**config.mk**
```make
export PLATFORM = ihp-sg13g2
export DESIGN_NAME = ps2_tx
export DESIGN_NICKNAME = d
export VERILOG_FILES = /design/src/rtl/ps2_pkg.sv /design/src/rtl/ps2_filter.sv /design/src/rtl/ps2_tx.sv
export SDC_FILE = /design/constraint.sdc
export NUM_CORES = 1
export LEC_CHECK = 0
export ABC_AREA = 1
export BUFFER_PORTS_ARGS = -buffer_cell sg13g2_buf_4
export CORE_ASPECT_RATIO = 1.25
export CORE_MARGIN = 20
export CORE_UTILIZATION = 51
export DETAILED_ROUTE_END_ITERATION = 10
export PLACE_DENSITY = 0.77
export REMOVE_ABC_BUFFERS = 1
export SKIP_LAST_GASP = 1
export SYNTH_ARGS = -nofsm -noshare
export SYNTH_HDL_FRONTEND = slang
export SYNTH_HIERARCHICAL = 1
export SYNTH_SLANG_ARGS = --single-unit
```
**constraint.sdc**
```tcl
create_clock -name clock -period 1.3 [get_ports clock]
set_clock_uncertainty 0.05 [all_clocks]
set_input_delay 0.065 -clock clock [delete_from_list [all_inputs] [get_ports clock]]
set_output_delay 0.065 -clock clock [all_outputs]
set_load 0.01 [all_outputs]
```
**src/rtl/ps2_pkg.sv**
```systemverilog
// Shared types and constants for the PS/2 host transmitter and the keyboard receiver.
// Both ends of the link use the same frame layout and command set.
package ps2_pkg;

   typedef enum logic [2:0] {
      ST_IDLE,
      ST_INHIBIT,
      ST_RELEASE,
      ST_SEND,
      ST_ACK
   } state_t;

   localparam logic [7:0] CMD_LEDS   = 8'hED;
   localparam logic [7:0] CMD_RESET  = 8'hFF;
   localparam logic [7:0] CMD_ENABLE = 8'hF4;
   localparam logic [7:0] ACK_BYTE   = 8'hFA;

   // A full frame is start + 8 data + parity + stop; the start bit is driven
   // separately, so the shift register holds the remaining bits.
   localparam int unsigned FRAME_LEN  = 11;
   localparam int unsigned FRAME_BITS = FRAME_LEN - 1;

   // {stop, odd parity, data}, shifted out LSB first
   function automatic logic [FRAME_BITS-1:0] make_frame(input logic [7:0] d);
      return {1'b1, ~^d, d};
   endfunction

endpackage

```
**src/rtl/ps2_filter.sv**
```systemverilog
// PS/2 line conditioning: 2-FF synchronisers on clock and data, a glitch
// filter on the clock line and a one-ce-tick falling-edge pulse.
module ps2_filter #(
   parameter int unsigned FILTER = 8
) (
   input  logic clock,
   input  logic reset,
   input  logic i_ce,
   input  logic i_ck,
   input  logic i_d,
   output logic o_fall,
   output logic o_d
);

   localparam int unsigned FW = (FILTER > 1) ? $clog2(FILTER) : 1;

   logic [1:0]    r_ck_s;
   logic [1:0]    r_d_s;
   logic [FW-1:0] r_cnt;
   logic          r_level;
   logic          r_fall;

   // Synchronisers run every clock; idle lines are high
   always_ff @(posedge clock or negedge reset) begin
      if (!reset) begin
         r_ck_s <= 2'b11;
         r_d_s  <= 2'b11;
      end else begin
         r_ck_s <= {r_ck_s[0], i_ck};
         r_d_s  <= {r_d_s[0], i_d};
      end
   end

   // Level changes only after FILTER consecutive disagreeing samples
   always_ff @(posedge clock or negedge reset) begin
      if (!reset) begin
         r_cnt   <= '0;
         r_level <= 1'b1;
         r_fall  <= 1'b0;
      end else if (i_ce) begin
         r_fall <= 1'b0;
         if (r_ck_s[1] != r_level) begin
            if (r_cnt == FW'(FILTER - 1)) begin
               r_level <= r_ck_s[1];
               r_cnt   <= '0;
               r_fall  <= r_level;
            end else begin
               r_cnt <= r_cnt + FW'(1);
            end
         end else begin
            r_cnt <= '0;
         end
      end
   end

   assign o_fall = r_fall;
   assign o_d    = r_d_s[1];

endmodule

```
**src/rtl/ps2_tx.sv**
```systemverilog
// Host-to-device PS/2 transmitter: inhibits the clock, presents the start bit,
// shifts a command byte out on device clock falls and checks the ack bit.
module ps2_tx
   import ps2_pkg::*;
#(
   parameter int unsigned INHIBIT = 840,
   parameter int unsigned TIMEOUT = 105000,
   parameter int unsigned FILTER  = 8
) (
   input  logic       clock,
   input  logic       reset,
   input  logic       ce,
   input  logic       start,
   input  logic [7:0] data,
   output logic       busy,
   output logic       done,
   output logic       error,
   input  logic       ps2ckI,
   input  logic       ps2dI,
   output logic       ps2ckOe,
   output logic       ps2dOe
);

   localparam int unsigned TMAX = (INHIBIT > TIMEOUT) ? INHIBIT : TIMEOUT;
   localparam int unsigned TW   = (TMAX > 1) ? $clog2(TMAX) : 1;
   localparam int unsigned CW   = $clog2(FRAME_BITS + 1);

   state_t                r_state,  w_state_nxt;
   logic [CW-1:0]         r_cnt,    w_cnt_nxt;
   logic [TW-1:0]         r_timer,  w_timer_nxt;
   logic [FRAME_BITS-1:0] r_frame,  w_frame_nxt;
   logic                  r_busy,   w_busy_nxt;
   logic                  r_done,   w_done_nxt;
   logic                  r_error,  w_error_nxt;
   logic                  r_ckoe,   w_ckoe_nxt;
   logic                  r_doe,    w_doe_nxt;
   logic                  w_fall;
   logic                  w_d_sync;

   ps2_filter #(.FILTER(FILTER)) u_filter (
      .clock  (clock),
      .reset  (reset),
      .i_ce   (ce),
      .i_ck   (ps2ckI),
      .i_d    (ps2dI),
      .o_fall (w_fall),
      .o_d    (w_d_sync)
   );

   always_ff @(posedge clock or negedge reset) begin
      if (!reset) begin
         r_state <= ST_IDLE;
         r_cnt   <= '0;
         r_timer <= '0;
         r_frame <= '0;
         r_busy  <= 1'b0;
         r_done  <= 1'b0;
         r_error <= 1'b0;
         r_ckoe  <= 1'b0;
         r_doe   <= 1'b0;
      end else begin
         r_state <= w_state_nxt;
         r_cnt   <= w_cnt_nxt;
         r_timer <= w_timer_nxt;
         r_frame <= w_frame_nxt;
         r_busy  <= w_busy_nxt;
         r_done  <= w_done_nxt;
         r_error <= w_error_nxt;
         r_ckoe  <= w_ckoe_nxt;
         r_doe   <= w_doe_nxt;
      end
   end

   // Everything holds while ce=0, so pulses stay exactly one ce tick wide
   always_comb begin
      w_state_nxt = r_state;
      w_cnt_nxt   = r_cnt;
      w_timer_nxt = r_timer;
      w_frame_nxt = r_frame;
      w_busy_nxt  = r_busy;
      w_done_nxt  = r_done;
      w_error_nxt = r_error;
      w_ckoe_nxt  = r_ckoe;
      w_doe_nxt   = r_doe;
      if (ce) begin
         w_done_nxt  = 1'b0;
         w_error_nxt = 1'b0;
         unique case (r_state)
            ST_IDLE: begin
               w_busy_nxt = 1'b0;
               w_ckoe_nxt = 1'b0;
               w_doe_nxt  = 1'b0;
               if (start) begin
                  w_frame_nxt = make_frame(data);
                  w_cnt_nxt   = '0;
                  w_timer_nxt = '0;
                  w_busy_nxt  = 1'b1;
                  w_ckoe_nxt  = 1'b1;
                  w_state_nxt = ST_INHIBIT;
               end
            end
            ST_INHIBIT: begin
               if (r_timer == TW'(INHIBIT - 1)) begin
                  w_doe_nxt   = 1'b1;
                  w_timer_nxt = '0;
                  w_state_nxt = ST_RELEASE;
               end else begin
                  w_timer_nxt = r_timer + TW'(1);
               end
            end
            ST_RELEASE: begin
               // Falls caused by our own inhibit are ignored here
               w_ckoe_nxt  = 1'b0;
               w_timer_nxt = '0;
               w_state_nxt = ST_SEND;
            end
            ST_SEND: begin
               if (w_fall) begin
                  w_doe_nxt   = ~r_frame[0];
                  w_frame_nxt = {1'b0, r_frame[FRAME_BITS-1:1]};
                  w_cnt_nxt   = r_cnt + CW'(1);
                  w_timer_nxt = '0;
                  if (r_cnt == CW'(FRAME_BITS - 1))
                     w_state_nxt = ST_ACK;
               end else if (r_timer == TW'(TIMEOUT - 1)) begin
                  w_ckoe_nxt  = 1'b0;
                  w_doe_nxt   = 1'b0;
                  w_busy_nxt  = 1'b0;
                  w_error_nxt = 1'b1;
                  w_state_nxt = ST_IDLE;
               end else begin
                  w_timer_nxt = r_timer + TW'(1);
               end
            end
            ST_ACK: begin
               if (w_fall) begin
                  w_done_nxt  = ~w_d_sync;
                  w_error_nxt = w_d_sync;
                  w_busy_nxt  = 1'b0;
                  w_doe_nxt   = 1'b0;
                  w_ckoe_nxt  = 1'b0;
                  w_state_nxt = ST_IDLE;
               end else if (r_timer == TW'(TIMEOUT - 1)) begin
                  w_ckoe_nxt  = 1'b0;
                  w_doe_nxt   = 1'b0;
                  w_busy_nxt  = 1'b0;
                  w_error_nxt = 1'b1;
                  w_state_nxt = ST_IDLE;
               end else begin
                  w_timer_nxt = r_timer + TW'(1);
               end
            end
            default: w_state_nxt = ST_IDLE;
         endcase
      end
   end

   assign busy    = r_busy;
   assign done    = r_done;
   assign error   = r_error;
   assign ps2ckOe = r_ckoe;
   assign ps2dOe  = r_doe;

endmodule
```
==> reports/summary.txt, run 1 <==
Die Ht -> 146.1 µm
Worst vdd ir -> 0.01054 V
CP Class -> reg2reg
Power density over the cells -> 721.9 nW/µm²
#FFs+latches synth -> 48
Sequential share of the synthesized area -> 51.17%
Clock latency on the worst-skew pair -> 0.23 ns
Synth unique cells -> 25
Num rows -> 27
Final net count -> 434
Top post-synthesis cells by area -> dfrbpq_1 51%, nand2_1 6.9%, nor2_1 6.6%
Synth Cell Area -> 4596 µm²
Wire per inst -> 19.40 µm
DRC viols -> 0
Clock share of power -> 13.7%
Synth top area share -> 51.17%
CTS Buf Count -> 9
Metal2 Routed Length -> 4.875 mm
Port Buf Inserts -> 18
GRT Overall Usage -> 6.240%
Final Power -> 4118 µW
Most common cell after layout, fill and taps aside -> buf_1
Worst Tran Pin Value -> 0.2381 ns
Cell taking the most area after synthesis -> dfrbpq_1
Post-route setup slack -> -0.02703 ns
LEAKAGE -> 0.2117 µW
Final count of hold timing violations -> 0
Failing checks -> setup timing
Most frequent cells in the layout -> 54 x buf_1, 53 x inv_1, 44 x dfrbpq_1, 39 x nand2_1, 37 x nor2_1
CP endpoint kind -> flop
Logic pwr share -> 24.9%
Warnings, synthesis -> 4
Setup Viol. Count Final -> 3
CTS sink count -> 48
Share of layout cells above drive strength 1 -> 16.99%
P_int -> 3108 µW
Via count -> 2334
Root buffer cell -> buf_4
Final HPWL DP -> 6.056 mm
Fill count -> 448
Fin area -> 5704 µm²
Antenna violations before repair -> 0
Gpl congestion -> 0.4953
Pre-Repair DR Iteration Count -> 4
Crit Path Max Fanout -> 4
Sw power -> 1010 µW
Crit path launch type -> flop
Final WL -> 8.109 mm
RSZ-0062 raised after global routing -> yes
Area of the core -> 8622 µm²
TritonCTS clock tree -> built
CTS max path bufs -> 2
Iteration-0 DRC Markers -> 156
Sequential power share -> 61.4%
Sw Ratio -> 24.53%
Die X -> 124.9 µm
Post-DRT Antenna Nets -> 0
Starting Density -> 53.30%
Min-Delay Path Class -> in2reg
Status -> finished with violations
Layout area overhead -> 24.12%
Diodes inserted -> 0
Synthesized instance count -> 319
Max-fanout violation count -> 0
Well Taps -> 0
Crit path time final -> 1.327 ns
Arr. time, crit path -> 1.39 ns
Fin crit share -> 102.1%
CTS H-tree depth -> 3
Average cell area after synthesis -> 14.41 µm²
Top_reg_cell synth -> dfrbpq_1
Max Cap Violations -> 0
Placed instance area -> 5222 µm²
Fin. max-slew vios -> 0
Die Area -> 18250 µm²
Length of routed Metal3 wiring -> 2.931 mm
Vias in the first global route -> 2267
Metal4 wire length -> 302 µm
Worst EP required -> 1.36 ns
Slew HR -> 90.50%
Global route overflow -> 0
First-pass GRT wire length -> 12.99 mm
I/O pins -> 19
Vias per cell -> 5.584
Reg clk slew, reported paths -> 0.05 ns
Largest net degree at the start of global routing -> 9
Fmax -> 753.6 MHz
Final cell utilization of the core -> 66.16%
==> sequential cells by signal, indices dropped and copies added (netlist names), 2 cells and up <==
signal	flops
u_filter/r_cnt	3
u_filter/r_d_s	2
r_timer	17
u_filter/r_ck_s	2
r_cnt	4
r_state	3
r_frame	10
==> power by group through the flow <==
stage	clock (µW)	sequential [µW]	combinational, µW
4_1_cts	585	2520	989
5_1_grt	635	2550	1150
2_1_floorplan	0	2540	557
3_3_place_gp	0	2540	896
3_5_place_dp	0	2550	929
6_report	563	2530	1030
==> path summary, 6_finish.rpt <==
path,cells past startpoint,startpoint,slack (ns),end
max,10,r_timer[0]$_DFFE_PN0P_,-0.03,r_timer[14]$_DFFE_PN0P_
min,5,start,0.09,busy$_DFFE_PN0P_
max reg2reg,10,r_timer[0]$_DFFE_PN0P_,-0.03,r_timer[14]$_DFFE_PN0P_
min reg2reg,0,u_filter/r_d_s[0]$_DFF_PN1_,0.15,u_filter/r_d_s[1]$_DFF_PN1_
max in group asynchronous,4,reset,0.40,r_timer[4]$_DFFE_PN0P_
min in group asynchronous,2,reset,0.35,r_frame[3]$_DFFE_PN0P_
==> worst max-delay path: stages (launching register included) <==
cell	delay, ns
dfrbpq_1	0.19
buf_2	0.08
nand2_2	0.06
nor2_2	0.07
nand3_1	0.10
nor2b_1	0.12
nand3_1	0.15
nor3_2	0.17
nand2_2	0.08
nand2b_1	0.05
and3_1	0.10
==> final cells by class <==
class	instances	area, µm²	share of cell area [%]
clock buffers	9	130.6	2.290
inverters	57	317.5	5.566
multi-input cells	212	1978	34.67
flip-flops and latches	48	2359	41.35
repair buffers	92	919.9	16.13
==> routing by layer <==
| layer | up-vias | track usage, % | share of wire (%) |
|---|---|---|---|
| Metal5 | - | 0 | 0 |
| Metal4 | 0 | 0 | 3.7 |
| Metal3 | 49 | 8.162 | 36 |
| Metal2 | 1007 | 18.05 | 60 |
| Metal1 | 1278 | - | - |
==> synthesized netlist by cell type, types with 3 or more instances <==
cell type	number
nand4_1	4
nor2_2	5
xnor2_1	7
and3_1	3
dfrbpq_1	48
nand3_1	16
a22oi_1	11
nand2b_1	3
and2_1	3
o21ai_1	28
nand2_1	44
a21oi_1	9
nor4_1	5
inv_1	55
nand2_2	6
nor2_1	42
nor3_1	16
==> cells by family (layout without fill, tap and decap cells) <==
logic type / Yosys count / count (layout) / synth area share (%)
and+or+nand+nor: 153 / 153 / 28.39
buffers and inverters: 59 / 158 / 7.146
AOI/OAI and AO/OA: 50 / 50 / 10.45
DFF: 48 / 48 / 51.17
xor gates and xnor gates: 9 / 9 / 2.843
==> what timing repair did <==
item                                   4_1_cts  5_1_grt
pin swaps                                    6       13
setup endpoints to repair                   15       29
setup buffers                                5        8
gates cloned                                 0        0
endpoints found under the hold margin       13        0
gates resized for setup                      6       16
hold buffers                                11        0
==> stage by stage <==
| step | std cells | TNS, ns | hold slack, ns | setup WS, ns |
|---|---|---|---|---|
| final | 418 | -0.05772 | 0.08940 | -0.02703 |
| after global routing | 418 | -1.396 | 0.09539 | -0.1308 |
| after CTS | 410 | -0.008142 | 0.06776 | -0.008142 |
| after detailed placement | 385 | -0.1874 | 0.1379 | -0.05414 |
| after global placement | 385 | 0 | 0.1347 | 0.02847 |
| after floorplan | 317 | -0.03440 | 0.06584 | -0.02413 |
Power figures use the tool's default switching activity.
==> inputs of run 2 (changes only) <==
--- a/config.mk
+++ b/config.mk
@@ -11,7 +11,7 @@
 export CORE_MARGIN = 20
 export CORE_UTILIZATION = 51
 export DETAILED_ROUTE_END_ITERATION = 10
-export PLACE_DENSITY = 0.77
+export PLACE_DENSITY = 0.74
 export REMOVE_ABC_BUFFERS = 1
 export SKIP_LAST_GASP = 1
 export SYNTH_ARGS = -nofsm -noshare
==> constraint.sdc (replaced) <==
create_clock -name clock -period 1.52 [get_ports clock]
set_clock_uncertainty 0.05 [all_clocks]
set_input_delay 0.076 -clock clock [delete_from_list [all_inputs] [get_ports clock]]
set_output_delay 0.076 -clock clock [all_outputs]
set_load 0.01 [all_outputs]
==> run 2 against run 1 <==
Effect of this change:
- the flow now finishes without violations
- hold slack improved by 0.012 ns
- die area did not move
- non-clock buffer count fell by 42
- final cell count fell by 10%
- flip-flop and latch count did not move
- first-iteration DRC count fell by 25%
- design area fell by 6.9%
- sequential power fell by 14%
- routed wire length fell by 11%
- critical path type unchanged
- largest cell class unchanged
==> reports/summary.txt, run 2 (synthesis results as in run 1) <==
Slew HR -> 90.67% (was 90.50%)
GRT Overall Usage -> 5.714% (was 6.240%)
Final WL -> 7.200 mm (was 8.109 mm)
CTS max path bufs -> 2 (unchanged)
Wire per inst -> 19.15 µm (was 19.40 µm)
Worst vdd ir -> 0.006355 V (was 0.01054 V)
Antenna violations before repair -> 0 (unchanged)
Setup Viol. Count Final -> 0 (was 3)
Length of routed Metal3 wiring -> 2.901 mm (was 2.931 mm)
Largest registers -> r_timer x17, r_frame x10, r_cnt x4 (unchanged)
LEAKAGE -> 0.2340 µW (was 0.2117 µW)
CTS Buf Count -> 9 (unchanged)
Clock latency on the worst-skew pair -> 0.23 ns (about the same)
Crit path launch type -> flop (unchanged)
Post-DRT Antenna Nets -> 0 (unchanged)
Final cell utilization of the core -> 61.62% (was 66.16%)
Arr. time, crit path -> 1.47 ns (was 1.39 ns)
CTS sink count -> 48 (unchanged)
Final net count -> 392 (was 434)
Root buffer cell -> buf_4 (unchanged)
Largest net degree at the start of global routing -> 9 (unchanged)
Gpl congestion -> 0.5188 (was 0.4953)
Reg clk slew, reported paths -> 0.05 ns (about the same)
Vias in the first global route -> 2168 (was 2267)
Largest register FFs -> 17 (unchanged)
Via count -> 2112 (was 2334)
Pre-Repair DR Iteration Count -> 4 (unchanged)
Crit path time final -> 1.416 ns (was 1.327 ns)
Die X -> 124.9 µm (unchanged)
Min-Delay Path Class -> in2reg (unchanged)
Layout area overhead -> 15.59% (was 24.12%)
Well Taps -> 0 (unchanged)
Placed instance area -> 4982 µm² (was 5222 µm²)
Fin crit share -> 93.14% (was 102.1%)
Fin. max-slew vios -> 0 (unchanged)
Status -> finished clean (was finished with violations)
Most flops, register -> r_timer (unchanged)
First-pass GRT wire length -> 12.04 mm (was 12.99 mm)
Port Buf Inserts -> 18 (unchanged)
Max-fanout violation count -> 0 (unchanged)
Final HPWL DP -> 5.555 mm (was 6.056 mm)
Starting Density -> 53.30% (unchanged)
Fin area -> 5313 µm² (was 5704 µm²)
Setup Total Neg Slack -> 0 ns (was -0.05772 ns)
Max Cap Violations -> 0 (unchanged)
Final count of hold timing violations -> 0 (unchanged)
Share of layout cells above drive strength 1 -> 12.23% (was 16.99%)
Most common cell after layout, fill and taps aside -> inv_1 (was buf_1)
RSZ-0062 raised after global routing -> no (was yes)
Metal2 Resource Use GR -> 15.24% (was 18.05%)
Final Power -> 3387 µW (was 4118 µW)
Busiest grt layer -> Metal2 (unchanged)
I/O pins -> 19 (unchanged)
Power density over the cells -> 637.6 nW/µm² (was 721.9 nW/µm²)
Worst EP required -> 1.58 ns (was 1.36 ns)
Hold_ws -> 0.1017 ns (was 0.08940 ns)
TritonCTS clock tree -> built (unchanged)
Worst Tran Pin Value -> 0.2341 ns (was 0.2381 ns)
Most frequent cells in the layout -> 55 x inv_1, 48 x dfrbpq_1, 43 x nand2_1, 42 x nor2_1, 28 x o21ai_1 (was 54 x buf_1, 53 x inv_1, 44 x dfrbpq_1, 39 x nand2_1, 37 x nor2_1)
Die Ht -> 146.1 µm (unchanged)
Area of the core -> 8622 µm² (unchanged)
Crit Path Max Fanout -> 7 (was 4)
Fmax -> 706.4 MHz (was 753.6 MHz)
DRC viols -> 0 (unchanged)
CP Class -> reg2reg (unchanged)
CP endpoint kind -> flop (unchanged)
CTS H-tree depth -> 3 (unchanged)
Metal2 Routed Length -> 4.086 mm (was 4.875 mm)
Metal4 wire length -> 212 µm (was 302 µm)
Global route overflow -> 0 (unchanged)
GR Layer Usage Metal4 -> 0.1278% (was 0%)
Diodes inserted -> 0 (unchanged)
Iteration-0 DRC Markers -> 117 (was 156)
Die Area -> 18250 µm² (unchanged)
Vias per cell -> 5.617 (was 5.584)
GR Metal3 Demand/Resource -> 8.356% (was 8.162%)
Num rows -> 27 (unchanged)
## run 2: changes by cell type in the layout (fill, tap and decap cells not counted), sizes merged
cell,delta
buf,-42
## run 2: per-layer routing
metal   vias to the layer above  part of all wire (%)
Metal2                      885                    57
Metal1                     1192                     -
Metal3                       35                    40
Metal5                        -                     0
Metal4                        0                   2.9
## run 2: cell type report
cell class / count / area, µm²
fillers: 454 / 3309
inverters: 57 / 313.9
clock buffers: 9 / 130.6
flip-flops and latches: 48 / 2351
multi-input cells: 212 / 1920
repair buffers: 50 / 596.9
## run 2: worst max-delay path, cell delays in order (launching register included)
cell	delay, ns
dfrbpq_1	0.22
inv_1	0.06
nor2_1	0.11
nand2_2	0.14
a21oi_1	0.13
nand2_2	0.09
buf_1	0.11
nor3_2	0.11
nand2_1	0.07
inv_1	0.06
o21ai_1	0.07
a21oi_1	0.07
## run 2: metrics by stage
stage          worst slack, ns  cells
2_1_floorplan           0.1959    317
3_3_place_gp           0.07376    354
3_5_place_dp           0.04807    354
6_report                0.1043    376
4_1_cts                0.01927    374
5_1_grt               0.002978    376
## run 2: final timing paths
check | startpoint | to | slack, ns | cells past startpoint
max | r_state[1]$_DFFE_PN0P_ | r_cnt[3]$_DFFE_PN0P_ | 0.10 | 11
min | start | busy$_DFFE_PN0P_ | 0.10 | 5
max in group asynchronous | reset | r_frame[0]$_DFFE_PN0P_ | 0.58 | 4
min in group asynchronous | reset | r_frame[5]$_DFFE_PN0P_ | 0.36 | 2
min reg2reg | u_filter/r_d_s[0]$_DFF_PN1_ | u_filter/r_d_s[1]$_DFF_PN1_ | 0.14 | 0
max reg2reg | r_state[1]$_DFFE_PN0P_ | r_cnt[3]$_DFFE_PN0P_ | 0.10 | 11
## run 2: what timing repair did
item	4_1_cts	5_1_grt
endpoints found under the setup margin	0	10
setup buffers	0	2
endpoints found under the hold margin	12	0
hold buffers	11	0
gates resized for setup	0	2
## run 2: report_power, final
part	internal [µW]	switching (µW)	total (µW)
Combinational	307	437	744
Sequential	2060	111	2170
Clock	217	256	474
Total	2580	804	3390
